$ cat src/rtl/traffic_stat_mem_pkg.sv
// ---------------------------------------------------------------------------
// traffic_pkg
// Shared types and helpers for the hourly traffic statistics memory.
//   dump_state_t  : table-dump FSM states
//   SLOTS_PER_DAY : default depth of the hourly table
//   sat_add       : unsigned add clamped to an arbitrary width (<= 32 bits)
// ---------------------------------------------------------------------------
package traffic_pkg;

    localparam int SLOTS_PER_DAY = 24;

    typedef enum logic [1:0] {
        IDLE,
        LOAD,
        PRESENT,
        DONE
    } dump_state_t;

    // Operands are zero-extended to 32 bits by the caller; the result is
    // clamped to 2**width-1 and the caller narrows it back to width bits.
    function automatic logic [31:0] sat_add(input logic [31:0] a,
                                            input logic [31:0] b,
                                            input int unsigned width);
        logic [32:0] s;
        logic [32:0] mx;
        s  = {1'b0, a} + {1'b0, b};
        mx = (33'd1 << width) - 33'd1;
        if (s > mx) begin
            return mx[31:0];
        end
        return s[31:0];
    endfunction

endpackage

$ cat src/rtl/traffic_stat_mem_if.sv
// ---------------------------------------------------------------------------
// traffic_stat_mem_if
// Table-dump request and entry stream between the statistics memory
// (master) and the rank calculator (slave).
//   DUMP_REQ  : request a full-table stream
//   DUMP_BUSY : dump in progress
//   RD_VALID / RD_READY : entry handshake
//   RD_SLOT / RD_DATA   : slot index and value of the presented entry
//   DUMP_DONE : one-cycle pulse after the last entry is accepted
// ---------------------------------------------------------------------------
interface traffic_stat_mem_if #(
    parameter int HOUR_W = 5,
    parameter int ACC_W  = 15
);
    logic              DUMP_REQ;
    logic              DUMP_BUSY;
    logic              RD_VALID;
    logic              RD_READY;
    logic [HOUR_W-1:0] RD_SLOT;
    logic [ACC_W-1:0]  RD_DATA;
    logic              DUMP_DONE;

    modport master (
        input  DUMP_REQ,
        input  RD_READY,
        output DUMP_BUSY,
        output RD_VALID,
        output RD_SLOT,
        output RD_DATA,
        output DUMP_DONE
    );

    modport slave (
        output DUMP_REQ,
        output RD_READY,
        input  DUMP_BUSY,
        input  RD_VALID,
        input  RD_SLOT,
        input  RD_DATA,
        input  DUMP_DONE
    );
endinterface

$ cat src/rtl/traffic_stat_mem_sum_sat.sv
// ---------------------------------------------------------------------------
// traffic_sum_sat
// Combinational per-sample channel adder and saturating accumulate.
//   sample_cnt : NUM_CH packed CNT_W amounts, channel 0 in the LSBs
//   accum      : current accumulator value
//   accum_next : sat(accum + sum of channels)
//   seed       : sat(sum of channels), used to start a fresh hour
// ---------------------------------------------------------------------------
module traffic_sum_sat
    import traffic_pkg::*;
#(
    parameter int NUM_CH = 2,
    parameter int CNT_W  = 3,
    parameter int ACC_W  = 15
) (
    input  logic [NUM_CH*CNT_W-1:0] sample_cnt,
    input  logic [ACC_W-1:0]        accum,
    output logic [ACC_W-1:0]        accum_next,
    output logic [ACC_W-1:0]        seed
);

    localparam int SUM_W = CNT_W + $clog2(NUM_CH);

    logic [SUM_W-1:0] sum;

    always_comb begin
        sum = '0;
        for (int ch = 0; ch < NUM_CH; ch++) begin
            sum = sum + SUM_W'(sample_cnt[ch*CNT_W +: CNT_W]);
        end
    end

    assign accum_next = ACC_W'(sat_add(32'(accum), 32'(sum), ACC_W));
    assign seed       = ACC_W'(sat_add(32'd0, 32'(sum), ACC_W));

endmodule

$ cat src/rtl/traffic_stat_mem.sv
// ---------------------------------------------------------------------------
// traffic_stat_mem
// Accumulates per-sample car counts of NUM_CH channels into a live hourly
// accumulator, commits it into a SLOTS-deep table on every hour change and
// streams the whole table out on request, one entry per two cycles.
//   CLK, RESET   : clock, synchronous active-high reset
//   HOUR         : current hour from the clock block
//   SAMPLE_VALID / SAMPLE_CNT : traffic sample input
//   LIVE_ACCUM   : current-hour accumulator
//   dump         : request / entry stream (traffic_stat_mem_if.master)
//   PEAK_SLOT / PEAK_DATA : largest committed value and its slot
// Build option: define PEAK_TRACK_EN to build the peak tracker; otherwise
// the peak outputs are tied to 0.
// ---------------------------------------------------------------------------
module traffic_stat_mem
    import traffic_pkg::*;
#(
    parameter int NUM_CH = 2,
    parameter int CNT_W  = 3,
    parameter int ACC_W  = 15,
    parameter int SLOTS  = SLOTS_PER_DAY,
    parameter int HOUR_W = 5
) (
    input  logic                    CLK,
    input  logic                    RESET,
    input  logic [HOUR_W-1:0]       HOUR,
    input  logic                    SAMPLE_VALID,
    input  logic [NUM_CH*CNT_W-1:0] SAMPLE_CNT,
    output logic [ACC_W-1:0]        LIVE_ACCUM,
    traffic_stat_mem_if.master      dump,
    output logic [HOUR_W-1:0]       PEAK_SLOT,
    output logic [ACC_W-1:0]        PEAK_DATA
);

    localparam logic [HOUR_W-1:0] LAST_IDX = HOUR_W'(SLOTS - 1);

    logic [ACC_W-1:0]  accum;
    logic [ACC_W-1:0]  accum_next;
    logic [ACC_W-1:0]  seed;
    logic [HOUR_W-1:0] hour_q;
    logic [ACC_W-1:0]  tbl [SLOTS];
    logic              hour_chg;
    logic              commit_en;

    dump_state_t       state_q;
    dump_state_t       state_d;
    logic [HOUR_W-1:0] idx_q;
    logic              rd_valid_q;
    logic [HOUR_W-1:0] rd_slot_q;
    logic [ACC_W-1:0]  rd_data_q;
    logic [ACC_W-1:0]  load_val;

    traffic_sum_sat #(
        .NUM_CH (NUM_CH),
        .CNT_W  (CNT_W),
        .ACC_W  (ACC_W)
    ) u_sum (
        .sample_cnt (SAMPLE_CNT),
        .accum      (accum),
        .accum_next (accum_next),
        .seed       (seed)
    );

    // Hours outside the table still restart the accumulator but never write.
    assign hour_chg  = (HOUR != hour_q);
    assign commit_en = hour_chg && (32'(hour_q) < 32'(SLOTS));

    always_ff @(posedge CLK) begin
        if (RESET) begin
            accum  <= '0;
            hour_q <= HOUR;
        end else if (hour_chg) begin
            accum  <= SAMPLE_VALID ? seed : '0;
            hour_q <= HOUR;
        end else if (SAMPLE_VALID) begin
            accum  <= accum_next;
        end
    end

    always_ff @(posedge CLK) begin
        if (RESET) begin
            for (int i = 0; i < SLOTS; i++) begin
                tbl[i] <= '0;
            end
        end else if (commit_en) begin
            tbl[hour_q] <= accum;
        end
    end

    assign LIVE_ACCUM = accum;

    // A commit landing on the slot being loaded is forwarded so the stream
    // never shows the stale pre-commit value.
    assign load_val = (commit_en && (hour_q == idx_q)) ? accum : tbl[idx_q];

    always_ff @(posedge CLK) begin
        if (RESET) begin
            state_q <= IDLE;
        end else begin
            state_q <= state_d;
        end
    end

    always_comb begin
        state_d = state_q;
        case (state_q)
            IDLE:    if (dump.DUMP_REQ) state_d = LOAD;
            LOAD:    state_d = PRESENT;
            PRESENT: begin
                if (rd_valid_q && dump.RD_READY) begin
                    state_d = (idx_q == LAST_IDX) ? DONE : LOAD;
                end
            end
            DONE:    state_d = IDLE;
            default: state_d = IDLE;
        endcase
    end

    // Presented entry registers only change in LOAD, so they hold under
    // backpressure regardless of table writes.
    always_ff @(posedge CLK) begin
        if (RESET) begin
            idx_q      <= '0;
            rd_valid_q <= 1'b0;
            rd_slot_q  <= '0;
            rd_data_q  <= '0;
        end else begin
            case (state_q)
                IDLE: begin
                    if (dump.DUMP_REQ) idx_q <= '0;
                end
                LOAD: begin
                    rd_slot_q  <= idx_q;
                    rd_data_q  <= load_val;
                    rd_valid_q <= 1'b1;
                end
                PRESENT: begin
                    if (rd_valid_q && dump.RD_READY) begin
                        rd_valid_q <= 1'b0;
                        if (idx_q != LAST_IDX) idx_q <= idx_q + 1'b1;
                    end
                end
                default: ;
            endcase
        end
    end

    assign dump.RD_VALID  = rd_valid_q;
    assign dump.RD_SLOT   = rd_slot_q;
    assign dump.RD_DATA   = rd_data_q;
    assign dump.DUMP_BUSY = (state_q != IDLE);
    assign dump.DUMP_DONE = (state_q == DONE);

`ifdef PEAK_TRACK_EN
    logic [HOUR_W-1:0] peak_slot_q;
    logic [ACC_W-1:0]  peak_data_q;

    // Strict compare keeps the earliest slot on ties.
    always_ff @(posedge CLK) begin
        if (RESET) begin
            peak_slot_q <= '0;
            peak_data_q <= '0;
        end else if (commit_en && (accum > peak_data_q)) begin
            peak_slot_q <= hour_q;
            peak_data_q <= accum;
        end
    end

    assign PEAK_SLOT = peak_slot_q;
    assign PEAK_DATA = peak_data_q;
`else
    assign PEAK_SLOT = '0;
    assign PEAK_DATA = '0;
`endif

endmodule

$ cat src/flat_wrapper.sv
// flat-port wrapper written by rule: the top's interface ports become plain ports
module traffic_stat_mem_flat import traffic_pkg::*;
#(
    parameter int NUM_CH = 2,
    parameter int CNT_W  = 3,
    parameter int ACC_W  = 15,
    parameter int SLOTS  = SLOTS_PER_DAY,
    parameter int HOUR_W = 5
)
  (CLK, RESET, HOUR, SAMPLE_VALID, SAMPLE_CNT, LIVE_ACCUM, PEAK_SLOT, PEAK_DATA, dump_DUMP_REQ, dump_RD_READY, dump_DUMP_BUSY, dump_RD_VALID, dump_RD_SLOT, dump_RD_DATA, dump_DUMP_DONE);
  traffic_stat_mem_if #(.HOUR_W(HOUR_W), .ACC_W(ACC_W)) dump_i ();
  input  logic CLK;
  input  logic RESET;
  input  logic [HOUR_W-1:0] HOUR;
  input  logic SAMPLE_VALID;
  input  logic [NUM_CH*CNT_W-1:0] SAMPLE_CNT;
  output logic [ACC_W-1:0] LIVE_ACCUM;
  output logic [HOUR_W-1:0] PEAK_SLOT;
  output logic [ACC_W-1:0] PEAK_DATA;
  input wire logic [$bits(dump_i.DUMP_REQ)-1:0] dump_DUMP_REQ;
  input wire logic [$bits(dump_i.RD_READY)-1:0] dump_RD_READY;
  output wire logic [$bits(dump_i.DUMP_BUSY)-1:0] dump_DUMP_BUSY;
  output wire logic [$bits(dump_i.RD_VALID)-1:0] dump_RD_VALID;
  output wire logic [$bits(dump_i.RD_SLOT)-1:0] dump_RD_SLOT;
  output wire logic [$bits(dump_i.RD_DATA)-1:0] dump_RD_DATA;
  output wire logic [$bits(dump_i.DUMP_DONE)-1:0] dump_DUMP_DONE;
  assign dump_i.DUMP_REQ = dump_DUMP_REQ;
  assign dump_i.RD_READY = dump_RD_READY;
  assign dump_DUMP_BUSY = dump_i.DUMP_BUSY;
  assign dump_RD_VALID = dump_i.RD_VALID;
  assign dump_RD_SLOT = dump_i.RD_SLOT;
  assign dump_RD_DATA = dump_i.RD_DATA;
  assign dump_DUMP_DONE = dump_i.DUMP_DONE;
  traffic_stat_mem #(.NUM_CH(NUM_CH), .CNT_W(CNT_W), .ACC_W(ACC_W), .SLOTS(SLOTS), .HOUR_W(HOUR_W)) u_core (.CLK(CLK), .RESET(RESET), .HOUR(HOUR), .SAMPLE_VALID(SAMPLE_VALID), .SAMPLE_CNT(SAMPLE_CNT), .LIVE_ACCUM(LIVE_ACCUM), .dump(dump_i), .PEAK_SLOT(PEAK_SLOT), .PEAK_DATA(PEAK_DATA));
endmodule
$ cat config.mk
export PLATFORM = ihp-sg13g2
export DESIGN_NAME = traffic_stat_mem_flat
export DESIGN_NICKNAME = d
export VERILOG_FILES = /design/src/rtl/traffic_stat_mem_pkg.sv /design/src/rtl/traffic_stat_mem_if.sv /design/src/rtl/traffic_stat_mem_sum_sat.sv /design/src/rtl/traffic_stat_mem.sv /design/src/flat_wrapper.sv
export SDC_FILE = /design/constraint.sdc
export NUM_CORES = 1
export LEC_CHECK = 0
export BUFFER_PORTS_ARGS = -buffer_cell sg13g2_buf_2
export CORE_MARGIN = 20
export CORE_UTILIZATION = 40
export DETAILED_ROUTE_END_ITERATION = 16
export REMOVE_ABC_BUFFERS = 1
export SETUP_SLACK_MARGIN = 0.1
export SLEW_MARGIN = 20
export SYNTH_ARGS = -nofsm -noshare
export SYNTH_HDL_FRONTEND = slang
export SYNTH_SLANG_ARGS = --single-unit
$ cat constraint.sdc
create_clock -name CLK -period 1.65 [get_ports CLK]
set_input_delay 0.0825 -clock CLK [delete_from_list [all_inputs] [get_ports CLK]]
set_output_delay 0.0825 -clock CLK [all_outputs]
set_load 0.03 [all_outputs]
==> results of run 1 <==
[layout by cell type (no fill, tap or decap), types with 6 or more instances in the layout]
cell type	count
mux4_1	98
inv_1	16
and2_1	16
nor3_1	6
a22oi_1	10
tiehi	413
buf_8	40
nor2_1	34
nand2_1	381
or2_1	8
o21ai_1	392
buf_1	195
nor2b_1	39
mux2_1	47
nand3_1	185
xor2_1	11
buf_16	66
a21oi_1	40
dlygate4sd3_1	7
nand2b_1	13
nand4_1	6
buf_2	119
dfrbpq_1	408
a221oi_1	19
buf_4	49
nor2_2	7
tielo	20
[worst paths after layout]
| path | start | endpoint | slack [ns] |
|---|---|---|---|
| max | HOUR[2] | u_core.tbl[19][7] | 0.14 |
| min | dump_DUMP_REQ | u_core.idx_q[1] | 0.05 |
| min reg2reg | u_core.dump.RD_DATA[6] | u_core.dump.RD_DATA[6] | 0.29 |
| max reg2reg | u_core.LIVE_ACCUM[1] | u_core.LIVE_ACCUM[13] | 0.16 |
[power by group]
part           internal [uW]  switching [uW]
combinational            233             524
sequential             13600            23.5
clock                   5770            3050
total                  19600            3600
[final cells by class]
type / instances / area share, %
tie: 433 / 6.85
sequential: 413 / 44.1
timing repair buffer: 410 / 9.34
multi-input combinational: 1351 / 33.0
clock buffer: 66 / 6.47
inverter: 20 / 0.261
[state kept, by name (all words and copies together), names as in the netlist, named ones only]
register	flops
u_core.dump.RD_SLOT	5
u_core.state_q	2
u_core.dump.RD_DATA	15
u_core.hour_q	5
u_core.tbl	360
u_core.LIVE_ACCUM	15
u_core.idx_q	5
u_core.dump.RD_VALID	1
[metal layers]
| metal | vias to the layer above | wire [um] | track usage, % |
|---|---|---|---|
| Metal1 | 8394 | - | - |
| Metal2 | 7755 | 45400 | 22.3 |
| Metal3 | 450 | 37300 | 14.3 |
| Metal4 | 4 | 3050 | 0.323 |
| Metal5 | - | 10 | 0 |
[logic make-up after synthesis]
logic type	count (synthesis)	share of synthesized area, %
XOR/XNOR	16	0.613
AO/OA/AOI/OAI	463	11.4
AND/OR/NAND/NOR	727	15.6
flip-flops	413	53.4
multiplexers	145	12.1
buffers and inverters	290	6.81
other	2	0.0383
[cells in the mapped netlist, types with 2 or more instances]
library cell,instances,area share (%)
and2_1,17,0.41
nand4_1,6,0.17
buf_2,78,1.9
a221oi_1,19,0.73
nand3b_1,4,0.13
nor2b_1,41,0.98
buf_1,154,3.0
xnor2_1,5,0.19
nand2_1,384,7.4
inv_1,16,0.23
nand3_1,185,4.4
and3_1,5,0.17
xor2_1,11,0.42
or3_1,3,0.10
or4_1,2,0.077
buf_8,9,0.56
nor3_1,10,0.24
mux4_1,98,9.9
a21oi_1,40,0.96
nand2b_1,15,0.36
buf_4,29,1.1
a22oi_1,10,0.29
nor2_1,40,0.77
o21ai_1,392,9.4
dfrbpq_1,413,53
inv_2,3,0.057
or2_1,9,0.22
mux2_1,47,2.3
[critical path: cells and delay by family]
family	cells	cell delay [ns]
AND/OR/NAND/NOR	4	0.39
multiplexers	1	0.20
XOR/XNOR	1	0.11
buffers and inverters	5	0.88
[stage by stage]
step	cell area [um2]	total power, uW	TNS (ns)
2_1_floorplan	38600	14200	-707.80
3_3_place_gp	42200	14400	-0.0316
3_5_place_dp	42200	14400	-0.0565
4_1_cts	45500	23200	0
5_1_grt	45900	23700	0
6_report	45900	23200	0
[what timing repair did]
| item | 4_1_cts | 5_1_grt |
|---|---|---|
| hold buffers | 7 | 0 |
| pin swaps | 5 | 25 |
| endpoints found under the setup margin | 166 | 253 |
| endpoints found under the hold margin | 8 | 0 |
| setup buffers | 8 | 12 |
| resized for setup | 16 | 64 |
==> impl_metrics.csv, run 1 <==
group,metric,value,unit
outcome,status,"finished clean",
route,drtAntennaViolNets,0,
timing,whs,0.0532,ns
floorplanning,die_area,0.121,mm2
floorplanning,core_region_area,0.0929,mm2
route,via_per_inst,6.17,
timing,finalCritPeriodShare,91.6,%
setup_path,cpMostUsedCell,"buf_4",
placement,dp_hpwl,65.1,mm
timing,fin_ws,0.138,ns
grt,grt_max_degree,9,
run,drv_cap,0,
clocking,cts_sinks,413,
route,first_pass_iters,5,
cells_and_area,multi_input_area,0.0151,mm2
clocking,htreeDepth,3,
cells_and_area,fill_cells,5219,
setup_path,slowest_delay,0.37,ns
yosys,synth.distinct_cells,39,
setup_path,cpMaxStageDelayCell,"dlygate4sd3_1",
clocking,clk_pin_slew,0.02,ns
cells_and_area,final_core_util,49.4,%
route,drt_iter0_drc,1085,
min_path,hold_depth,3,
cells_and_area,instances_no_fill,2693,
power,vdd_ir_drop_max,9.45,mV
setup_path,cp_cell_sequence,"dlygate4sd3_1 > buf_2 > xor2_1 > nor3_2 > nand2_2 > buf_4 > nand3_1 > buf_4 > or2_1 > buf_1 > mux2_1",
yosys,ys.flop_type,"dfrbpq_1",
timing,fin_skew,0.0118,ns
floorplanning,rows,80,
route,wl,85.7,mm
clocking,cts_buffers,61,
setup_path,worstPathMaxFanout,7,
power,p_leak,3.20,uW
grt,antenna_found_initial,0,
cells_and_area,seq_area,0.0202,mm2
setup_path,end_kind,"register",
cells_and_area,nets,2706,
placement,gp_congestion,0.487,
setup_path,reg2reg_depth,9,
grt,gr-usage-all-layers,9.03,%
cells_and_area,area_growth,21.2,%
floorplanning,pin_count,74,
clocking,root_buffer,"buf_16",
yosys,synthCells,2056,
yosys,syn_avg_cell_area,18.4,um2
yosys,yosys_warnings,3,
route,drc,0,
grt,grt_pass1_wl,127,mm
floorplanning,die_w,348,um
timing,drv_slew,0,
timing,fmax,661,MHz
floorplanning,initial_core_util,40.8,%
grt,grt_overflow,0,
clocking,cts.path.max_buffers,3,
timing,hold_viol_final,0,
placement,post-place-ws,-0.0161,ns
clocking,clock_latency,0.29,ns
floorplanning,tap_cells,0,
setup_path,crit_required,1.81,ns
timing,finalSetupViolCount,0,
setup_path,crit_path_start_kind,"input pin",
clocking,cts_tree,"done",
cells_and_area,drive_gt1_share,11.5,%
route,via_count,16603,
setup_path,path_class,"in -> reg",
timing,drv_fanout,0,
yosys,synth-seq-cells,413,
timing,worstMarginPinSlew,0.397,ns
route,routedWlPerCell,31.8,um
grt,grt_pass1_vias,16669,
timing,period_needed,1.51,ns
yosys,yosysSeqAreaShare,53.4,%
floorplanning,die_h,348,um
timing,slew_headroom,84.2,%
yosys,syn-cell-area,0.0379,mm2
min_path,min-delay-path-class,"in -> reg",
power,power_density,505,mW/mm2
placement,place_inst,2600,
setup_path,worstPathArrival,1.68,ns
timing,rsz0062_at_grt,"yes",
placement,port_buffers,53,
cells_and_area,antenna_cells,0,
Note: power is estimated with default switching activity, not from simulation.
==> inputs of run 2 (changes only) <==
--- a/config.mk
+++ b/config.mk
@@ -6,8 +6,9 @@
 export NUM_CORES = 1
 export LEC_CHECK = 0
 export BUFFER_PORTS_ARGS = -buffer_cell sg13g2_buf_2
-export CORE_MARGIN = 20
+export CORE_MARGIN = 24
 export CORE_UTILIZATION = 40
+export CTS_BUF_LIST = sg13g2_buf_4
 export DETAILED_ROUTE_END_ITERATION = 16
 export REMOVE_ABC_BUFFERS = 1
 export SETUP_SLACK_MARGIN = 0.1
==> run 2 against run 1 <==
  * Non-clock buffer count up 29
  * Combinational power increased by 3.2%
  * Register-to-register slack worse by 0.02 ns
  * The flow now finishes with violations (fanout limit)
  * Sequential share of layout area increased by 0.65 points
  * Maximum frequency fell by 0.15%
  * Final area fell by 1.4%
  * Critical endpoint is now u_core.tbl[22][5]
  * Worst setup slack got worse by 0.0023 ns
  * Sequential power about the same
  * Critical path depth rose by 1
  * Routed wire length decreased by 2.4%
==> impl_metrics.csv, run 2 (synthesized netlist as in run 1, its figures left out) <==
group,metric,value,unit
placement,dp_hpwl,64.7,mm
setup_path,crit_buf_inv,5,
floorplanning,die_h,356,um
placement,port_buffers,53,
grt,grt_pass1_wl,125,mm
cells_and_area,layout_common_cells,"tiehi, dfrbpq_1, o21ai_1",
setup_path,cpMostUsedCell,"buf_1",
timing,period_needed,1.51,ns
timing,drv_fanout,1,
run,drv_cap,0,
route,wl,83.7,mm
cells_and_area,drive_gt1_share,13.3,%
route,top_layer_used,"Metal4",
clocking,cts_sinks,413,
grt,gr-usage-all-layers,8.48,%
cells_and_area,regMostFlops,"u_core.tbl",
outcome,status,"complete, but fails checks",
clocking,root_buffer,"buf_4",
setup_path,end_kind,"register",
setup_path,worstPathMaxFanout,8,
floorplanning,tap_cells,0,
setup_path,crit_path_start_kind,"register",
route,wl_metal4,2.45,mm
setup_path,cp_cell_sequence,"xor2_1 > nor3_2 > nand2_2 > nand3b_1 > buf_4 > buf_1 > buf_1 > nand2b_2 > buf_2 > buf_8 > nand3_1 > o21ai_1",
power,p_leak,3.22,uW
grt,grt_overflow,0,
setup_path,slowest_delay,0.20,ns
timing,slew_headroom,80.1,%
power,total_power,19100,uW
power,power_density,422,mW/mm2
route,wl_metal2,43.0,mm
timing,fmax,660,MHz
floorplanning,rows,80,
placement,placed_cell_area,0.0430,mm2
grt,antenna_found_initial,0,
timing,hold_viol_final,0,
cells_and_area,nets,2766,
timing,drv_slew,0,
cells_and_area,largest_register_ffs,360,
clocking,cts_buffers,92,
power,vdd_ir_drop_max,10.7,mV
route,via_per_inst,5.99,
setup_path,crit_required,1.98,ns
clocking,cts_tree,"done",
setup_path,worstPathArrival,1.85,ns
cells_and_area,area_growth,19.4,%
timing,finalCritPeriodShare,91.8,%
timing,rsz0062_at_grt,"yes",
cells_and_area,layout_commonest_cell,"tiehi",
outcome,violations,"fanout limit",
route,first_pass_iters,5,
cells_and_area,fin_area,0.0452,mm2
route,drtAntennaViolNets,0,
clocking,cts.path.max_buffers,3,
clocking,clock_latency,0.48,ns
setup_path,path_class,"reg -> reg",
floorplanning,pin_count,74,
route,drc,0,
setup_path,cpMaxStageDelayCell,"dfrbpq_2",
floorplanning,die_area,0.127,mm2
grt,grt_pass1_vias,16797,
timing,fin_skew,0.0268,ns
floorplanning,die_w,356,um
grt,grt_max_degree,17,
floorplanning,core_region_area,0.0930,mm2
setup_path,crit_family,"simple AND/OR/NAND/NOR gates",
floorplanning,initial_core_util,40.7,%
timing,finalSetupViolCount,0,
cells_and_area,antenna_cells,0,
setup_path,r2r_slack,0.14,ns
route,wl_metal3,38.2,mm
min_path,min-delay-path-class,"in -> reg",
timing,fin_ws,0.136,ns
placement,gp_congestion,0.488,
route,drt_iter0_drc,921,
route,via_count,16690,
placement,post-place-ws,-0.0244,ns
timing,whs,0.0832,ns
clocking,clk_pin_slew,0.04,ns
timing,worstMarginPinSlew,0.498,ns
clocking,htreeDepth,4,
route,routedWlPerCell,30.0,um
-- run 2: cell types whose count changed in the layout (fill, tap and decap cells not counted), sizes merged --
cell         before  now
buf             469  525
inv              20   55
dlygate4sd3       7   11
-- run 2: path summary, 6_finish.rpt --
path | start | end | depth (start not counted)
worst max-delay path | u_core.hour_q[4] | u_core.tbl[22][5] | 12
worst min-delay path | SAMPLE_CNT[0] | u_core.LIVE_ACCUM[0] | 5
worst max register to register | u_core.hour_q[4] | u_core.tbl[22][5] | 12
worst min register to register | u_core.dump.RD_DATA[8] | u_core.dump.RD_DATA[8] | 2
-- run 2: tightest hold or removal path: stages --
cell	delay, ns
buf_2	0.09
xor2_1	0.12
and2_1	0.10
o21ai_1	0.09
a221oi_1	0.04
-- run 2: layer usage --
layer   up-vias  track usage [%]
Metal1     8545                -
Metal2     7760             20.4
Metal3      385             14.1
Metal4        0           0.0199
Metal5        -                0
-- run 2: repair_timing --
action / CTS / global route
setup buffers: 4 / 20
resized for setup: 15 / 40
cloned: 0 / 0
pin swaps: 3 / 11
hold buffers: 11 / 0
setup endpoints to repair: 214 / 266
endpoints found under the hold margin: 19 / 0
-- run 2: cell type report --
cell class,instances,area [um2]
repair buffers,439,5000
fillers,5305,47800
inverters,20,120
clock buffers,97,1410
tie cells,433,3140
multi-input cells,1351,15100
clock inverters,35,212
flip-flops and latches,413,20200
-- run 2: where the power goes --
group / internal [uW] / switching (uW) / total, uW
sequential: 13500 / 20.4 / 13600
combinational: 257 / 523 / 781
clock: 2230 / 2540 / 4780
total: 16000 / 3090 / 19100
-- run 2: through the flow --
stage,TNS (ns),instances,utilization [%]
after detailed placement,-0.143,2621,46.2
after CTS,0,2768,48.3
after floorplan,-707.80,2217,-
after global placement,-0.00269,2619,46.2
final,0,2788,48.6
after global routing,0,2788,48.6
==> inputs of run 3 (changes only) <==
--- a/config.mk
+++ b/config.mk
@@ -5,11 +5,12 @@
 export SDC_FILE = /design/constraint.sdc
 export NUM_CORES = 1
 export LEC_CHECK = 0
-export BUFFER_PORTS_ARGS = -buffer_cell sg13g2_buf_2
+export CAP_MARGIN = 20
 export CORE_MARGIN = 24
 export CORE_UTILIZATION = 40
 export CTS_BUF_LIST = sg13g2_buf_4
 export DETAILED_ROUTE_END_ITERATION = 16
+export DONT_BUFFER_PORTS = 1
 export REMOVE_ABC_BUFFERS = 1
 export SETUP_SLACK_MARGIN = 0.1
 export SLEW_MARGIN = 20
==> run 3 against run 2 <==
  * Critical endpoint is now u_core.tbl[19][1]
  * Register-to-register slack got worse by 0.04 ns
  * First-iteration DRC count is 11% lower
  * Combinational power decreased by 7.8%
  * Worst hold slack got worse by 0.020 ns
  * The run still ends with fanout limit unresolved
==> impl_metrics.csv, run 3 (synthesized netlist as in run 1, its figures left out) <==
group,metric,value,unit
outcome,status,"complete, but fails checks",
outcome,violations,"fanout limit",
setup_path,cpMostUsedCell,"nand3_1",
setup_path,slowest_delay,0.24,ns
setup_path,crit_buf_inv,1,
timing,hold_viol_final,0,
timing,fin_skew,0.0188,ns
clocking,clk_pin_slew,0.05,ns
route,drc,0,
floorplanning,tap_cells,0,
placement,gp_congestion,0.492,
timing,rsz0062_at_grt,"yes",
setup_path,path_class,"reg -> reg",
clocking,htreeDepth,4,
power,vdd_ir_drop_max,14.2,mV
setup_path,worstPathArrival,1.88,ns
setup_path,cp_cell_sequence,"xor2_1 > nor3_2 > nand2_2 > nand3_1 > or2_1 > buf_1 > nand3_1 > o21ai_1",
clocking,cts.path.max_buffers,3,
setup_path,crit_family,"simple AND/OR/NAND/NOR gates",
floorplanning,rows,80,
route,routedWlPerCell,30.7,um
grt,antenna_found_initial,0,
floorplanning,initial_core_util,40.7,%
grt,grt_pass1_wl,124,mm
power,seqPwrFrac,71.1,%
cells_and_area,largest_register_ffs,360,
floorplanning,pin_count,74,
cells_and_area,drive_gt1_share,10.6,%
grt,grt_pass1_vias,16581,
power,p_int,16000,uW
route,drtAntennaViolNets,0,
timing,period_needed,1.55,ns
power,power.share.clock,25.2,%
grt,gr-usage-all-layers,8.44,%
min_path,min-delay-path-class,"in -> reg",
placement,port_buffers,0,
timing,fmax,643,MHz
grt,grt_overflow,0,
cells_and_area,regMostFlops,"u_core.tbl",
cells_and_area,nets,2700,
power,switching_share,16.2,%
floorplanning,core_region_area,0.0930,mm2
timing,drv_slew,0,
clocking,clock_latency,0.47,ns
clocking,cts_buffers,90,
route,via_count,16625,
timing,finalSetupViolCount,0,
floorplanning,die_area,0.127,mm2
setup_path,end_kind,"register",
placement,dp_hpwl,63.0,mm
setup_path,worstPathMaxFanout,7,
cells_and_area,antenna_cells,0,
power,total_power,19100,uW
clocking,cts_tree,"done",
setup_path,r2r_slack,0.1,ns
cells_and_area,layout_commonest_cell,"tiehi",
timing,slew_headroom,82.5,%
power,p_comb_share,3.8,%
setup_path,crit_path_start_kind,"register",
power,p_leak,3.26,uW
timing,fin_ws,0.0955,ns
setup_path,cpMaxStageDelayCell,"or2_1",
run,drv_cap,0,
route,first_pass_iters,4,
cells_and_area,area_growth,16.5,%
timing,worstMarginPinSlew,0.438,ns
clocking,cts_sinks,413,
placement,post-place-ws,0.00454,ns
route,wl,83.8,mm
cells_and_area,final_core_util,47.5,%
power,switchingPower,3090,uW
route,drt_iter0_drc,817,
timing,finalCritPeriodShare,94.2,%
grt,grt_max_degree,38,
power,power_density,432,mW/mm2
clocking,root_buffer,"buf_4",
timing,drv_fanout,1,
route,via_per_inst,6.09,
floorplanning,die_h,356,um
setup_path,crit_required,1.98,ns
floorplanning,die_w,356,um
cells_and_area,layout_common_cells,"tiehi, dfrbpq_1, o21ai_1",
timing,fin_tns_setup,0,ns
[run 3: cell types whose count changed in the layout (fill, tap and decap cells not counted), moves of 2 or more]
| cell | change |
|---|---|
| inv_1 | +5 |
| buf_1 | +15 |
| dlygate4sd3_1 | +15 |
| inv_4 | -2 |
| nor2_1 | -6 |
| inv_2 | +5 |
| buf_4 | -5 |
| buf_2 | -45 |
| buf_8 | -44 |
| nor2_2 | +6 |
[run 3: area by class of cell]
| class | instances | area, um2 |
|---|---|---|
| clock buffers | 97 | 1410 |
| clock inverters | 43 | 254 |
| fillers | 5327 | 48900 |
| inverters | 20 | 120 |
| multi-input cells | 1351 | 15200 |
| flip-flops and latches | 413 | 20200 |
| tie cells | 433 | 3140 |
| repair buffers | 375 | 3830 |
[run 3: worst reg2reg max path, stage by stage (launching register included)]
cell	delay, ns
dfrbpq_1	0.22
xor2_1	0.13
nor3_2	0.15
nand2_2	0.11
nand3_1	0.14
or2_1	0.24
buf_1	0.25
nand3_1	0.13
o21ai_1	0.05
[run 3: power by group through the flow]
stage / clock (uW) / sequential [uW] / combinational, uW
after global routing: 5260 / 13500 / 785
after detailed placement: 0 / 13800 / 605
after floorplan: 0 / 13800 / 401
final: 4810 / 13600 / 720
after CTS: 4830 / 13600 / 659
after global placement: 0 / 13700 / 599
[run 3: worst paths after layout]
kind,start,to,cells after the start
hold reg to reg,u_core.tbl[23][9],u_core.tbl[23][9],2
hold / removal,dump_DUMP_REQ,u_core.idx_q[0],6
setup / recovery,u_core.hour_q[2],u_core.tbl[19][1],8
setup reg to reg,u_core.hour_q[2],u_core.tbl[19][1],8
[run 3: timing repair]
| action | CTS | global route |
|---|---|---|
| setup buffers | 8 | 9 |
| gates resized for setup | 18 | 56 |
| hold buffers | 23 | 3 |
| endpoints found under the setup margin | 89 | 288 |
| endpoints found under the hold margin | 68 | 10 |
| pin swaps | 1 | 12 |
[run 3: per-layer routing]
layer | vias to the layer above | routed length, um | GRT usage (%)
Metal5 | - | 4 | 0
Metal4 | 2 | 2550 | 0.0665
Metal3 | 415 | 39300 | 14.5
Metal2 | 7786 | 42000 | 19.7
Metal1 | 8422 | - | -
[run 3: through the flow]
stage	instance area [um2]	hold slack, ns	std cells
finish	44100	0.0628	2732
global route	44100	0.00427	2732
detailed placement	41600	0.122	2541
CTS	43700	-0.00550	2712
global placement	41600	0.122	2539
floorplan	38600	0.115	2217
